**src/rtl/if_stage_pkg.sv**
```systemverilog
// Shared constants and types for the instruction-fetch stage.
// Covers the NOP bubble, fetch FSM encoding and prefetch entry layout.
package if_stage_pkg;

    localparam int DATA_WIDTH = 32;
    localparam logic [DATA_WIDTH-1:0] NOP_INSTR = 32'h0000_0013;

    typedef enum logic [1:0] {
        IF_IDLE = 2'd0,
        IF_REQ  = 2'd1,
        IF_WAIT = 2'd2
    } if_state_e;

    typedef struct packed {
        logic [DATA_WIDTH-1:0] pc;
        logic [DATA_WIDTH-1:0] instr;
    } fetch_entry_t;

    function automatic logic [DATA_WIDTH-1:0] word_align(input logic [DATA_WIDTH-1:0] addr);
        return addr & ~32'h3;
    endfunction

endpackage

```
**src/rtl/if_prefetch_fifo.sv**
```systemverilog
// Small circular prefetch buffer of {pc, instr} entries.
// The head is readable combinationally so a pop lands in IF/ID the same cycle.
module if_prefetch_fifo
    import if_stage_pkg::*;
#(
    parameter  int DEPTH = 2,
    localparam int CNT_W = $clog2(DEPTH + 1)
) (
    input  logic             clk,
    input  logic             rst,
    input  logic             push_i,
    input  logic             pop_i,
    input  logic             flush_i,
    input  fetch_entry_t     wdata_i,
    output fetch_entry_t     rdata_o,
    output logic [CNT_W-1:0] count_o,
    output logic             empty_o
);

    localparam int PTR_W = (DEPTH > 1) ? $clog2(DEPTH) : 1;

    fetch_entry_t     mem_q [DEPTH];
    logic [PTR_W-1:0] rd_ptr_q;
    logic [PTR_W-1:0] wr_ptr_q;
    logic [CNT_W-1:0] count_q;
    logic             full;
    logic             do_push;
    logic             do_pop;

    assign full    = (count_q == CNT_W'(DEPTH));
    assign empty_o = (count_q == '0);
    assign do_pop  = pop_i && !empty_o;
    // A full buffer still accepts a write when the head leaves in the same cycle.
    assign do_push = push_i && (!full || do_pop);
    assign rdata_o = mem_q[rd_ptr_q];
    assign count_o = count_q;

    always_ff @(posedge clk) begin
        if (do_push && !flush_i) begin
            mem_q[wr_ptr_q] <= wdata_i;
        end
    end

    always_ff @(posedge clk) begin
        if (rst || flush_i) begin
            rd_ptr_q <= '0;
            wr_ptr_q <= '0;
            count_q  <= '0;
        end else begin
            if (do_push) begin
                wr_ptr_q <= wr_ptr_q + 1'b1;
            end
            if (do_pop) begin
                rd_ptr_q <= rd_ptr_q + 1'b1;
            end
            count_q <= count_q + CNT_W'(do_push) - CNT_W'(do_pop);
        end
    end

endmodule

```
**src/rtl/if_stage.sv**
```systemverilog
// Instruction fetch: owns the fetch PC, talks req/gnt/rvalid to program memory,
// buffers words in a prefetch FIFO and feeds decode one instruction per cycle.
module if_stage
    import if_stage_pkg::*;
#(
    parameter logic [31:0] BOOT_ADDR  = 32'h0000_0000,
    parameter int          FIFO_DEPTH = 2
) (
    input  logic        clk,
    input  logic        rst,
    output logic        instr_req_o,
    output logic [31:0] instr_addr_o,
    input  logic        instr_gnt_i,
    input  logic        instr_rvalid_i,
    input  logic [31:0] instr_rdata_i,
    input  logic        brj_i,
    input  logic [31:0] brj_pc_i,
    input  logic        stall_i,
    input  logic        stall_general_i,
    output logic [31:0] d_instruction_o,
    output logic [31:0] d_pc_o,
    output logic [31:0] d_pc4_o
);

    localparam int CNT_W = $clog2(FIFO_DEPTH + 1);

    if_state_e    state_q;
    logic [31:0]  fetch_pc_q;
    logic [31:0]  req_pc_q;
    logic         discard_q;
    logic [31:0]  d_instr_q, d_instr_d;
    logic [31:0]  d_pc_q, d_pc_d;
    logic [31:0]  d_pc4_q, d_pc4_d;

    logic         redirect;
    logic         pop_ok;
    logic         rvalid_ok;
    logic         bypass;
    logic         granted;
    logic         fifo_push;
    logic         fifo_pop;
    logic         fifo_empty;
    logic         room;
    logic [CNT_W-1:0] fifo_count;
    logic [CNT_W:0]   count_after;
    fetch_entry_t fifo_head;
    fetch_entry_t fifo_wdata;
    logic [31:0]  brj_target;

    assign brj_target = word_align(brj_pc_i);
    assign redirect   = brj_i && !stall_general_i;
    assign pop_ok     = !stall_general_i && !brj_i && !stall_i;
    assign rvalid_ok  = (state_q == IF_WAIT) && instr_rvalid_i && !discard_q;
    assign bypass     = rvalid_ok && fifo_empty && pop_ok;
    assign fifo_push  = rvalid_ok && !redirect && !bypass;
    assign fifo_pop   = pop_ok && !fifo_empty;

    // A redirect withdraws a pending request combinationally so no stale grant can occur.
    assign instr_req_o  = (state_q == IF_REQ) && !redirect;
    assign instr_addr_o = fetch_pc_q;
    assign granted      = instr_req_o && instr_gnt_i;

    assign count_after = redirect ? '0
                       : {1'b0, fifo_count} + (CNT_W+1)'(fifo_push) - (CNT_W+1)'(fifo_pop);
    assign room        = (count_after < (CNT_W+1)'(FIFO_DEPTH));

    assign fifo_wdata.pc    = req_pc_q;
    assign fifo_wdata.instr = instr_rdata_i;

    if_prefetch_fifo #(
        .DEPTH (FIFO_DEPTH)
    ) u_fifo (
        .clk     (clk),
        .rst     (rst),
        .push_i  (fifo_push),
        .pop_i   (fifo_pop),
        .flush_i (redirect),
        .wdata_i (fifo_wdata),
        .rdata_o (fifo_head),
        .count_o (fifo_count),
        .empty_o (fifo_empty)
    );

    always_ff @(posedge clk) begin
        if (rst) begin
            state_q    <= IF_IDLE;
            fetch_pc_q <= BOOT_ADDR;
            req_pc_q   <= BOOT_ADDR;
            discard_q  <= 1'b0;
        end else begin
            if (redirect) begin
                fetch_pc_q <= brj_target;
            end else if (granted) begin
                fetch_pc_q <= fetch_pc_q + 32'd4;
            end
            if (granted) begin
                req_pc_q <= fetch_pc_q;
            end
            unique case (state_q)
                IF_IDLE: begin
                    if (room) state_q <= IF_REQ;
                end
                IF_REQ: begin
                    if (redirect)         state_q <= IF_IDLE;
                    else if (instr_gnt_i) state_q <= IF_WAIT;
                end
                IF_WAIT: begin
                    if (instr_rvalid_i) begin
                        discard_q <= 1'b0;
                        state_q   <= room ? IF_REQ : IF_IDLE;
                    end else if (redirect) begin
                        // Response for the old path is still in flight; drop it on arrival.
                        discard_q <= 1'b1;
                    end
                end
                default: state_q <= IF_IDLE;
            endcase
        end
    end

    always_comb begin
        d_instr_d = d_instr_q;
        d_pc_d    = d_pc_q;
        d_pc4_d   = d_pc4_q;
        if (!stall_general_i) begin
            if (brj_i) begin
                d_instr_d = NOP_INSTR;
                d_pc_d    = brj_target - 32'd4;
                d_pc4_d   = brj_target;
            end else if (!stall_i) begin
                if (!fifo_empty) begin
                    d_instr_d = fifo_head.instr;
                    d_pc_d    = fifo_head.pc;
                    d_pc4_d   = fifo_head.pc + 32'd4;
                end else if (bypass) begin
                    d_instr_d = instr_rdata_i;
                    d_pc_d    = req_pc_q;
                    d_pc4_d   = req_pc_q + 32'd4;
                end else begin
                    d_instr_d = NOP_INSTR;
                end
            end
        end
    end

    always_ff @(posedge clk) begin
        if (rst) begin
            d_instr_q <= NOP_INSTR;
            d_pc_q    <= BOOT_ADDR;
            d_pc4_q   <= BOOT_ADDR + 32'd4;
        end else begin
            d_instr_q <= d_instr_d;
            d_pc_q    <= d_pc_d;
            d_pc4_q   <= d_pc4_d;
        end
    end

    assign d_instruction_o = d_instr_q;
    assign d_pc_o          = d_pc_q;
    assign d_pc4_o         = d_pc4_q;

endmodule

```
**config.mk**
```make
export PLATFORM = ihp-sg13g2
export DESIGN_NAME = if_stage
export DESIGN_NICKNAME = d
export VERILOG_FILES = /design/src/rtl/if_stage_pkg.sv /design/src/rtl/if_prefetch_fifo.sv /design/src/rtl/if_stage.sv
export SDC_FILE = /design/constraint.sdc
export NUM_CORES = 1
export LEC_CHECK = 0
export BUFFER_PORTS_ARGS = -buffer_cell sg13g2_buf_2
export CAP_MARGIN = 25
export CORE_MARGIN = 25
export CORE_UTILIZATION = 55
export DETAILED_ROUTE_END_ITERATION = 12
export GPL_TIMING_DRIVEN = 0
export PLACE_DENSITY = 0.78
export SYNTH_ARGS = -nofsm -noshare
export SYNTH_HDL_FRONTEND = slang
export SYNTH_SLANG_ARGS = --single-unit
```
**constraint.sdc**
```tcl
create_clock -name clk -period 2.3 [get_ports clk]
set_clock_uncertainty 0.05 [all_clocks]
set_input_delay 0.345 -clock clk [delete_from_list [all_inputs] [get_ports clk]]
set_output_delay 0.345 -clock clk [all_outputs]
set_load 0.01 [all_outputs]
```
==> results.md, run 1 <==
* Data required time of the worst path at approximately 2.4 ns
* Launch point of the worst path: u_fifo.count_o[1]
* Worst reg2reg path startpoint: u_fifo.count_o[1]
* Largest net degree at the start of global routing at 9
* Max Cap Viol at 0
* Nets at roughly 2200
* R2r worst-path depth at 13
* Global-route wire length before repair at ~110000 um
* # Taps at 0
* Predominant post-synthesis flop cell: dfrbpq_1
* Starting Density at 0.5569
* Finished Layout Cells at between 2000 and 2500
* H-tree levels at 3
* Outcome: finished clean
* Initial drt markers at 1253
* CTS clk-pin slew, worst paths at around 0.030 ns
* Die W at about 270 um
* Yosys top cell area share at 0.5172
* Post-synth top area cell: dfrbpq_1
* Max-fanout violation count at 0
* Slew HR at 0.8273
* Warnings, synthesis at 1
* Worst-Skew Late Latency at 0.32 ns
* Tcrit/Tclk final at 0.9738
* Top-Level Pins at 200
* Clk sinks at 284
* Synth Area per Inst at ~18 um2
* Most common cell on crit path: buf_8
* Setup WS pre-CTS at -0.5652 ns
* Net Sw Frac at 0.1711
* Slowest cell on the critical path: mux2_2
* Final Util at 0.6965
* CP Max Fanout at 8
* Cell Area, Synth at 26900 um2
* Psw at 2095 uW
* TritonCTS Buffers at between 40 and 50
* HPWL after DPL at approximately 59000 um
* Hold Path Class: input pin to flip-flop
* Final Critical Period at 2.240 ns
* Endpoints failing setup at 0
* Crit path capture: d_pc4_o[30]
* CTS Root Cell: buf_8
* P_int at slightly above 10000 uW
* Yosys cell types at 36
* DR vias/cell at 6.300
* Hold Vio Cnt, Final at 0
* Global route overflow at 0
* Antenna cells at 0
* Most frequent cells after synthesis: dfrbpq_1 (284), mux2_1 (206), nand2_1 (172)
* Fraction of layout cells with a size suffix above 1 at 0.1561
* Die H at between 200 and 300 um
* Clk network pwr share at 0.352
* Synth-to-Final Area Change at 25.05%
* CTS tree: built
* Crit start category: flip-flop
* Die Footprint at approximately 74000 um2
* Synth area leaders: dfrbpq_1 (52%), mux2_1 (14%), nand2_1 (4.6%), a21oi_1 (4.3%), buf_1 (2.7%)
* WP depth at 13
* Final WS setup at 0.06031 ns
* Post-Syn Instances at 1479
* Cell Chain, Critical Path: buf_8, buf_2, or2_1, buf_8, buf_8, buf_2, mux2_2, nand4_1, nor4_2, buf_8, and3_2, mux2_1, o21ai_1
* Vias in the first global route at 13240
* Slew Limit Fails at 0
* F_max at around 450 MHz
* Reg2reg end: d_pc4_o[30]
* Worst path bufs/invs at 6
* RSZ-0062 raised after global routing: no
* Placed Instances at a little over 2000
* Final RePlAce weighted congestion at roughly 0.54
* Antenna Nets Post-Route at 0
* IO Port Bufs at 180
* Initial antenna violation count at 0
* Worst R2R Setup Slack at slightly above 0.06 ns
* Row count at 58
* Sequential share of power at 0.581
* Drc violations at 0
* CP Class: flip-flop to flip-flop
* DRT Pass-1 Iters at 5
* PwrDens at roughly 360 nW/um2
* Maximum root-to-sink buffer count at 3
* Tot Pwr at between 10000 and 15000 uW
* Critical Path Sink Type: flip-flop
* CTS Hold Bufs at 0
* Post-Route WL at 72860 um
* CP delay by family, top: simple AND/OR/NAND/NOR gates
* Share of power burned in combinational logic at 0.067
* Area of the core at approximately 48000 um2
* Critical Path AT at roughly 2.4 ns
* Leakage at about 1.1 uW
* Max incr delay on CP at 0.22 ns
* Top-count cell post-synth: dfrbpq_1
* Via count at approximately 13000
* Wire per inst at about 35 um
* Sequential share of the synthesized area at 0.5172
* Max IR drop VDD at 9175 uV
* Worst slew pin tran at ~0.43 ns
* GR Util All Layers at 0.1277
* Synth Register Bits at 284
[stage by stage]
step	setup TNS, ns	instance area [um2]	hold slack, ns
finish	0	33640	0.1778
global route	0	33640	0.1455
CTS	0	33510	0.1453
detailed placement	-47.07	31320	0.2325
global placement	0	30630	0.2223
floorplan	0	28990	0.2117
[area by class of cell]
cell class / instances / area, um2
buffer: 142 / 1270
clock buffer: 49 / 2027
clock inverter: 1 / 10.89
fill: 2270 / 14660
inverter: 16 / 87.09
multi-input combinational: 1033 / 11650
sequential: 284 / 13910
tie: 290 / 2105
timing repair buffer: 292 / 2582
[power groups by stage]
| stage | Clock [uW] | Sequential (uW) | Combinational, uW |
|---|---|---|---|
| 3_5_place_dp | 0 | 7160 | 776 |
| 5_1_grt | 4470 | 7130 | 883 |
| 4_1_cts | 4300 | 7110 | 789 |
| 3_3_place_gp | 0 | 7150 | 715 |
| 2_1_floorplan | 0 | 7140 | 457 |
| 6_report | 4310 | 7110 | 819 |
[logic make-up after synthesis]
logic type      synth area share
compound gates            0.1021
buf+inv                  0.05072
other cells            0.0005396
simple gates              0.1552
xor+xnor                 0.03238
flops                     0.5172
mux                       0.1419
[worst min-delay path by stage]
stage / startpoint / to / cells after the start
floorplan: discard_q / discard_q / 2
global placement: discard_q / discard_q / 2
detailed placement: d_pc4_o[16] / d_pc4_o[16] / 2
CTS: instr_rdata_i[27] / d_instruction_o[27] / 3
global route: instr_rdata_i[11] / d_instruction_o[11] / 3
finish: instr_rdata_i[11] / d_instruction_o[11] / 3
[flip-flops by register name (all words and copies together) (netlist names), named ones only]
| name | flops |
|---|---|
| d_instruction_o | 32 |
| u_fifo.wr_ptr_q | 1 |
| discard_q | 1 |
| instr_addr_o | 30 |
| state_q | 2 |
| u_fifo.rd_ptr_q | 1 |
| req_pc_q | 30 |
| d_pc4_o | 30 |
| d_pc_o | 30 |
| u_fifo.count_o | 2 |
| u_fifo.mem_q | 124 |
[metal layers]
metal   track usage  up-vias  part of all wire  wire length (um)
Metal1            -     6367                 -                 -
Metal4     0.005887       63             0.063              4602
Metal2       0.2999     6138              0.47             34390
Metal3       0.2118      706              0.46             33170
Metal5     0.002259        -            0.0096               702
[what timing repair did]
item	in CTS	in global routing
gates resized for setup	31	22
pin swaps	4	7
setup buffers	6	10
endpoints found under the setup margin	88	113
[placed cells by master, fill, tap and decap left out, types with 9 or more instances in the layout]
master / count
a22oi_1: 43
or2_1: 9
xor2_1: 33
buf_8: 18
mux2_1: 201
mux2_2: 9
dfrbpq_1: 284
nor4_1: 9
nor2_1: 82
nand4_1: 33
nor2b_1: 14
a21oi_1: 127
o21ai_1: 79
tiehi: 284
nand2b_1: 19
buf_1: 175
buf_16: 41
nand3_1: 54
nand2_1: 171
buf_4: 12
buf_2: 237
nor3_1: 30
a221oi_1: 18
and2_1: 28
xnor2_1: 27
a21o_1: 11
inv_1: 16
[worst min-delay path: stages]
cell     delay [ns]
buf_2          0.07
nand2_1        0.04
a21oi_1        0.05
No activity file was read; power rests on OpenSTA's default activity.
==> run 2, diff against run 1 <==
--- a/config.mk
+++ b/config.mk
@@ -7,3 +7,2 @@
 export LEC_CHECK = 0
-export BUFFER_PORTS_ARGS = -buffer_cell sg13g2_buf_2
 export CAP_MARGIN = 25
@@ -12,4 +11,5 @@
 export DETAILED_ROUTE_END_ITERATION = 12
+export DONT_BUFFER_PORTS = 1
 export GPL_TIMING_DRIVEN = 0
-export PLACE_DENSITY = 0.78
+export PLACE_DENSITY = 0.73
 export SYNTH_ARGS = -nofsm -noshare
--- a/constraint.sdc
+++ b/constraint.sdc
@@ -4,2 +4,2 @@
 set_output_delay 0.345 -clock clk [all_outputs]
-set_load 0.01 [all_outputs]
+set_load 0.1 [all_outputs]
==> results.md, run 2 (synthesis gave the netlist of run 1 again) <==
* Data required time of the worst path at 2.43 ns (was 2.42 ns)
* Most common cell after layout, fill and taps aside: tiehi
* Endpoints failing setup at 0 (unchanged)
* Tcrit/Tclk final at 0.9615 (was 0.9738)
* Die Footprint at 73530 um2 (unchanged)
* WL Metal3 at 32410 um (was 33170 um)
* Leakage at 1.196 uW (was 1.115 uW)
* Finished Layout Cells at 1925 (was 2107)
* Largest net degree at the start of global routing at 9 (unchanged)
* Final RePlAce weighted congestion at 0.5517 (was 0.5357)
* Worst R2R Setup Slack at 0.09 ns (was 0.06 ns)
* CP Class: flip-flop to flip-flop (unchanged)
* DRT Pass-1 Iters at 5 (unchanged)
* Net Sw Frac at 0.1823 (was 0.1711)
* Nets at 1993 (was 2175)
* Row count at 58 (unchanged)
* CP Max Fanout at 8 (unchanged)
* H-tree levels at 3 (unchanged)
* Maximum root-to-sink buffer count at 3 (unchanged)
* Global route overflow at 0 (unchanged)
* Placed Instances at 1863 (was 2043)
* Max-fanout violation count at 0 (unchanged)
* Final Critical Period at 2.212 ns (was 2.240 ns)
* Cell Chain, Critical Path: buf_8, buf_4, or2_1, buf_8, buf_16, buf_8, mux2_2, nand4_1, buf_4, buf_2, nor3_2, buf_2, nand3_1, mux2_1, o21ai_1 (was buf_8, buf_2, or2_1, buf_8, buf_8, buf_2, mux2_2, nand4_1, nor4_2, buf_8, and3_2, mux2_1, o21ai_1)
* Hold Vio Cnt, Final at 0 (unchanged)
* CTS clk-pin slew, worst paths at 0.03 ns (about the same)
* Outcome: finished clean (unchanged)
* Drc violations at 0 (unchanged)
* Area of the core at 48300 um2 (unchanged)
* P_int at 10100 uW (was 10150 uW)
* Clk sinks at 284 (unchanged)
* RSZ-0062 raised after global routing: no (unchanged)
* Wire per inst at 36.52 um (was 34.58 um)
* TritonCTS Buffers at 45 (unchanged)
* CTS Root Cell: buf_8 (unchanged)
* Wl on Metal2 at 33570 um (was 34390 um)
* Top Layer Used: Metal5 (unchanged)
* Post-Route WL at 70310 um (was 72860 um)
* Max incr delay on CP at 0.20 ns (was 0.22 ns)
* DR vias/cell at 6.486 (was 6.300)
* Worst-Skew Late Latency at 0.31 ns (was 0.32 ns)
* Slew HR at 0.7572 (was 0.8273)
* PwrDens at 385.4 nW/um2 (was 363.9 nW/um2)
* Global-route wire length before repair at 100900 um (was 105200 um)
* CTS tree: built (unchanged)
* IO Port Bufs at 0 (was 180)
* Initial antenna violation count at 0 (unchanged)
* Die W at 271.2 um (unchanged)
* Most frequent cells in the layout: tiehi (284), dfrbpq_1 (268), mux2_1 (199), buf_1 (178), nand2_1 (172) (was dfrbpq_1 (284), tiehi (284), buf_2 (237), mux2_1 (201), buf_1 (175))
* Initial drt markers at 1049 (was 1253)
* Worst slew pin tran at 0.6087 ns (was 0.4330 ns)
* # Taps at 0 (unchanged)
* Slew Limit Fails at 0 (unchanged)
* Max Cap Viol at 0 (unchanged)
* Critical Path Sink Type: flip-flop (unchanged)
* Via count at 12490 (was 13270)
* Crit start category: flip-flop (unchanged)
* Most common cell on crit path: buf_8 (unchanged)
* F_max at 452.2 MHz (was 446.5 MHz)
* Antenna cells at 0 (unchanged)
* Slowest cell on the critical path: mux2_2 (unchanged)
* Fraction of layout cells with a size suffix above 1 at 0.08416 (was 0.1561)
* Max IR drop VDD at 6366 uV (was 9175 uV)
* Psw at 2252 uW (was 2095 uW)
* Share of power burned in combinational logic at 0.057 (was 0.067)
* Max FFs per register at 124 (unchanged)
* GR Util All Layers at 0.1238 (was 0.1277)
* Hold Path Class: input pin to flip-flop (unchanged)
* Die H at 271.2 um (unchanged)
* Largest reg by FF count: u_fifo.mem_q (unchanged)
* Starting Density at 0.5569 (unchanged)
* Metal4 WL at 3249 um (was 4602 um)
* Top-Level Pins at 200 (unchanged)
* Sequential share of power at 0.596 (was 0.581)
* HPWL after DPL at 57010 um (was 58590 um)
* Vias in the first global route at 12300 (was 13240)
* Antenna Nets Post-Route at 0 (unchanged)
* Tot Pwr at 12350 uW (was 12240 uW)
* Clk network pwr share at 0.347 (was 0.352)
* Synth-to-Final Area Change at 19.09% (was 25.05%)
* Critical Path AT at 2.34 ns (was 2.36 ns)
run 2: cell count changes in the layout (fill, tap and decap cells not counted), moves of 3 or more:
| cell | previous run | this run |
|---|---|---|
| dfrbpq_2 | 0 | 16 |
| buf_1 | 175 | 178 |
| buf_2 | 237 | 51 |
| dfrbpq_1 | 284 | 268 |
run 2: repair_timing:
item	4_1_cts	5_1_grt
gates resized for setup	28	40
endpoints found under the setup margin	98	87
hold buffers	0	0
pin swaps	7	7
setup buffers	8	5
run 2: per-layer routing:
layer,vias to the layer above,global-route usage
Metal5,-,0.003388
Metal4,67,0.004356
Metal3,596,0.2068
Metal2,5810,0.2886
Metal1,6012,-
run 2: path summary, 6_finish.rpt:
check,to,cells after the start,from
min,instr_addr_o[30],2,brj_pc_i[30]
max reg2reg,d_pc4_o[24],15,u_fifo.count_o[1]
min reg2reg,discard_q,2,discard_q
max,d_pc4_o[24],15,u_fifo.count_o[1]
run 2: critical path, delay by kind of cell, from the launching register on:
kind	cells	cell delay [ns]
AO/OA/AOI/OAI	1	0.09
flip-flops	1	0.18
multiplexers	2	0.37
buffers and inverters	8	0.81
AND/OR/NAND/NOR	4	0.57
run 2: metrics by stage:
| stage | setup WS, ns | utilization | setup TNS [ns] | hold WS, ns | cell area, um2 |
|---|---|---|---|---|---|
| 6_report | 0.08847 | 0.6633 | 0 | 0.08801 | 32040 |
| 3_5_place_dp | -0.6790 | 0.6146 | -37.83 | 0.2348 | 29690 |
| 4_1_cts | 0.002828 | 0.6600 | 0 | 0.06570 | 31880 |
| 5_1_grt | 0.005433 | 0.6633 | 0 | 0.05404 | 32040 |
| 3_3_place_gp | -0.2179 | 0.6002 | -3.313 | 0.2218 | 28990 |
| 2_1_floorplan | 0.2714 | - | 0 | 0.2117 | 28990 |
run 2: final cells by class:
cell class,instances,area [um2]
Sequential cell,284,13940
Multi-Input combinational cell,1033,11650
Inverter,16,87.09
Buffer,143,1290
Tie cell,290,2105
Clock inverter,1,10.89
Fill cell,2330,16260
Timing Repair Buffer,109,929.0
Clock buffer,49,2027
run 2: power by group through the flow:
stage	sequential [uW]	clock (uW)	combinational [uW]
finish	7360	4280	701
global route	7380	4480	756
CTS	7360	4300	669
detailed placement	7420	0	659
global placement	7400	0	605
floorplan	7350	0	479
==> run 3, diff against run 2 <==
- MAX_ROUTING_LAYER: unset -> Metal4
- clock period: 2.3 -> 2.45 ns (I/O delays scaled with it)
==> results.md, run 3 (synthesis gave the netlist of run 1 again) <==
* CTS tree: built (unchanged)
* Crit start category: flip-flop (unchanged)
* Maximum root-to-sink buffer count at 3 (unchanged)
* Row count at 58 (unchanged)
* Most common cell after layout, fill and taps aside: tiehi (unchanged)
* DR vias/cell at 6.441 (was 6.486)
* CTS clk-pin slew, worst paths at 0.03 ns (about the same)
* Max Cap Viol at 0 (unchanged)
* Global-route wire length before repair at 101100 um (was 100900 um)
* Vias in the first global route at 12330 (was 12300)
* Die Footprint at 73530 um2 (unchanged)
* Critical Path AT at 2.51 ns (was 2.34 ns)
* Max IR drop VDD at 5967 uV (was 6366 uV)
* Largest reg by FF count: u_fifo.mem_q (unchanged)
* Final WS setup at 0.06855 ns (was 0.08847 ns)
* CTS Hold Bufs at 0 (unchanged)
* GR Util All Layers at 0.1712 (was 0.1238)
* Initial antenna violation count at 0 (unchanged)
* Die H at 271.2 um (unchanged)
* Hold Vio Cnt, Final at 0 (unchanged)
* Outcome: finished clean (unchanged)
* Area of the core at 48300 um2 (unchanged)
* TritonCTS Buffers at 45 (unchanged)
* Slowest cell on the critical path: nand3_1 (was mux2_2)
* Die W at 271.2 um (unchanged)
* Endpoints failing setup at 0 (unchanged)
* Drc violations at 0 (unchanged)
* # Taps at 0 (unchanged)
* H-tree levels at 3 (unchanged)
* Slew Limit Fails at 0 (unchanged)
* Starting Density at 0.5569 (unchanged)
* Nets at 1991 (was 1993)
* Tcrit/Tclk final at 0.9720 (was 0.9615)
* PwrDens at 363.5 nW/um2 (was 385.4 nW/um2)
* Slew HR at 0.7512 (was 0.7572)
* R2r worst-path depth at 14 (was 15)
* RSZ-0062 raised after global routing: no (unchanged)
* Via count at 12390 (was 12490)
* Clk sinks at 284 (unchanged)
* Initial drt markers at 1116 (was 1049)
* CP Max Fanout at 8 (unchanged)
* Fraction of layout cells with a size suffix above 1 at 0.06864 (was 0.08416)
* Antenna Nets Post-Route at 0 (unchanged)
* Largest net degree at the start of global routing at 9 (unchanged)
* CTS Root Cell: buf_8 (unchanged)
* Worst hold stages at 2 (unchanged)
* Final Critical Period at 2.381 ns (was 2.212 ns)
* Synth-to-Final Area Change at 18.56% (was 19.09%)
* Max incr delay on CP at 0.28 ns (was 0.20 ns)
* Final RePlAce weighted congestion at 0.6873 (was 0.5517)
* F_max at 419.9 MHz (was 452.2 MHz)
* Global route overflow at 0 (unchanged)
* Most frequent cells in the layout: tiehi (284), dfrbpq_1 (279), mux2_1 (205), buf_1 (188), nand2_1 (172) (was tiehi (284), dfrbpq_1 (268), mux2_1 (199), buf_1 (178), nand2_1 (172))
* Cell Chain, Critical Path: buf_8, buf_2, or2_1, buf_8, buf_16, buf_4, mux2_2, nand4_1, buf_4, buf_2, nor3_2, nand3_1, mux2_1, o21ai_1 (was buf_8, buf_4, or2_1, buf_8, buf_16, buf_8, mux2_2, nand4_1, buf_4, buf_2, nor3_2, buf_2, nand3_1, mux2_1, o21ai_1)
* Antenna cells at 0 (unchanged)
* DRT Pass-1 Iters at 5 (unchanged)
* Data required time of the worst path at 2.58 ns (was 2.43 ns)
* Hold Path Class: input pin to flip-flop (unchanged)
* Leakage at 1.199 uW (was 1.196 uW)
* Critical Path Sink Type: flip-flop (unchanged)
* Wire per inst at 36.55 um (was 36.52 um)
* Worst-Skew Late Latency at 0.31 ns (about the same)
* IO Port Bufs at 0 (unchanged)
* Top-Level Pins at 200 (unchanged)
* CP Class: flip-flop to flip-flop (unchanged)
* Max FFs per register at 124 (unchanged)
* WHS at 0.1077 ns (was 0.08801 ns)
* Worst slew pin tran at 0.6239 ns (was 0.6087 ns)
* Max-fanout violation count at 0 (unchanged)
* Setup WS pre-CTS at -0.5290 ns (was -0.6790 ns)
* HPWL after DPL at 57010 um (unchanged)
* Post-Route WL at 70280 um (was 70310 um)
[run 3: changes by cell type in the layout (fill, tap and decap cells not counted)]
cell,delta
a21oi_1,+1
a21oi_2,-1
buf_1,+10
buf_2,-4
buf_4,-5
buf_8,-3
dfrbpq_1,+11
dfrbpq_2,-11
mux2_1,+6
mux2_2,-6
[run 3: metal layers]
metal / wire, um / track usage
Metal3: 33570 / 0.2103
Metal4: 3459 / 0.002649
Metal5: 0 / -
Metal2: 33260 / 0.2901
[run 3: cell type report]
| class | count | area (um2) |
|---|---|---|
| Buffer | 144 | 1281 |
| Clock buffer | 49 | 2027 |
| Clock inverter | 1 | 10.89 |
| Fill cell | 2350 | 16410 |
| Inverter | 16 | 87.09 |
| Multi-Input combinational cell | 1033 | 11630 |
| Sequential cell | 284 | 13920 |
| Tie cell | 290 | 2105 |
| Timing Repair Buffer | 106 | 831.0 |
[run 3: per-stage QoR]
step / total power [uW] / setup TNS (ns) / std cells / cell area [um2] / utilization
global placement: 7519 / -0.6922 / 1767 / 28990 / 0.6002
finish: 11590 / 0 / 1923 / 31900 / 0.6603
CTS: 11580 / 0 / 1919 / 31830 / 0.6589
global route: 11840 / 0 / 1923 / 31900 / 0.6603
detailed placement: 7583 / -18.67 / 1863 / 29690 / 0.6146
floorplan: 7354 / 0 / 1767 / 28990 / -
[run 3: final timing paths]
check / endpoint / slack [ns] / start
max: d_pc4_o[24] / 0.07 / u_fifo.count_o[1]
min: instr_addr_o[30] / 0.11 / brj_pc_i[30]
max reg2reg: d_pc4_o[24] / 0.07 / u_fifo.count_o[1]
min reg2reg: discard_q / 0.24 / discard_q
[run 3: worst max-delay path: cells and delay by family (launching register included)]
kind,cells,cell delay (ns)
AOI/OAI and AO/OA,1,0.09
buffers and inverters,7,0.70
muxes,2,0.41
and+or+nand+nor,4,0.81
DFF,1,0.18
[run 3: repair_timing]
| item | 4_1_cts | 5_1_grt |
|---|---|---|
| hold endpoints to repair | 0 | 0 |
| gates resized for setup | 10 | 17 |
| endpoints found under the setup margin | 81 | 73 |
| pin swaps | 5 | 4 |
| cloned | 0 | 0 |
| setup buffers | 6 | 4 |
[run 3: where the power goes]
| part | switching [uW] | internal [uW] | total (uW) |
|---|---|---|---|
| sequential | 332 | 6580 | 6910 |
| clock | 1390 | 2640 | 4030 |
| combinational | 397 | 258 | 655 |
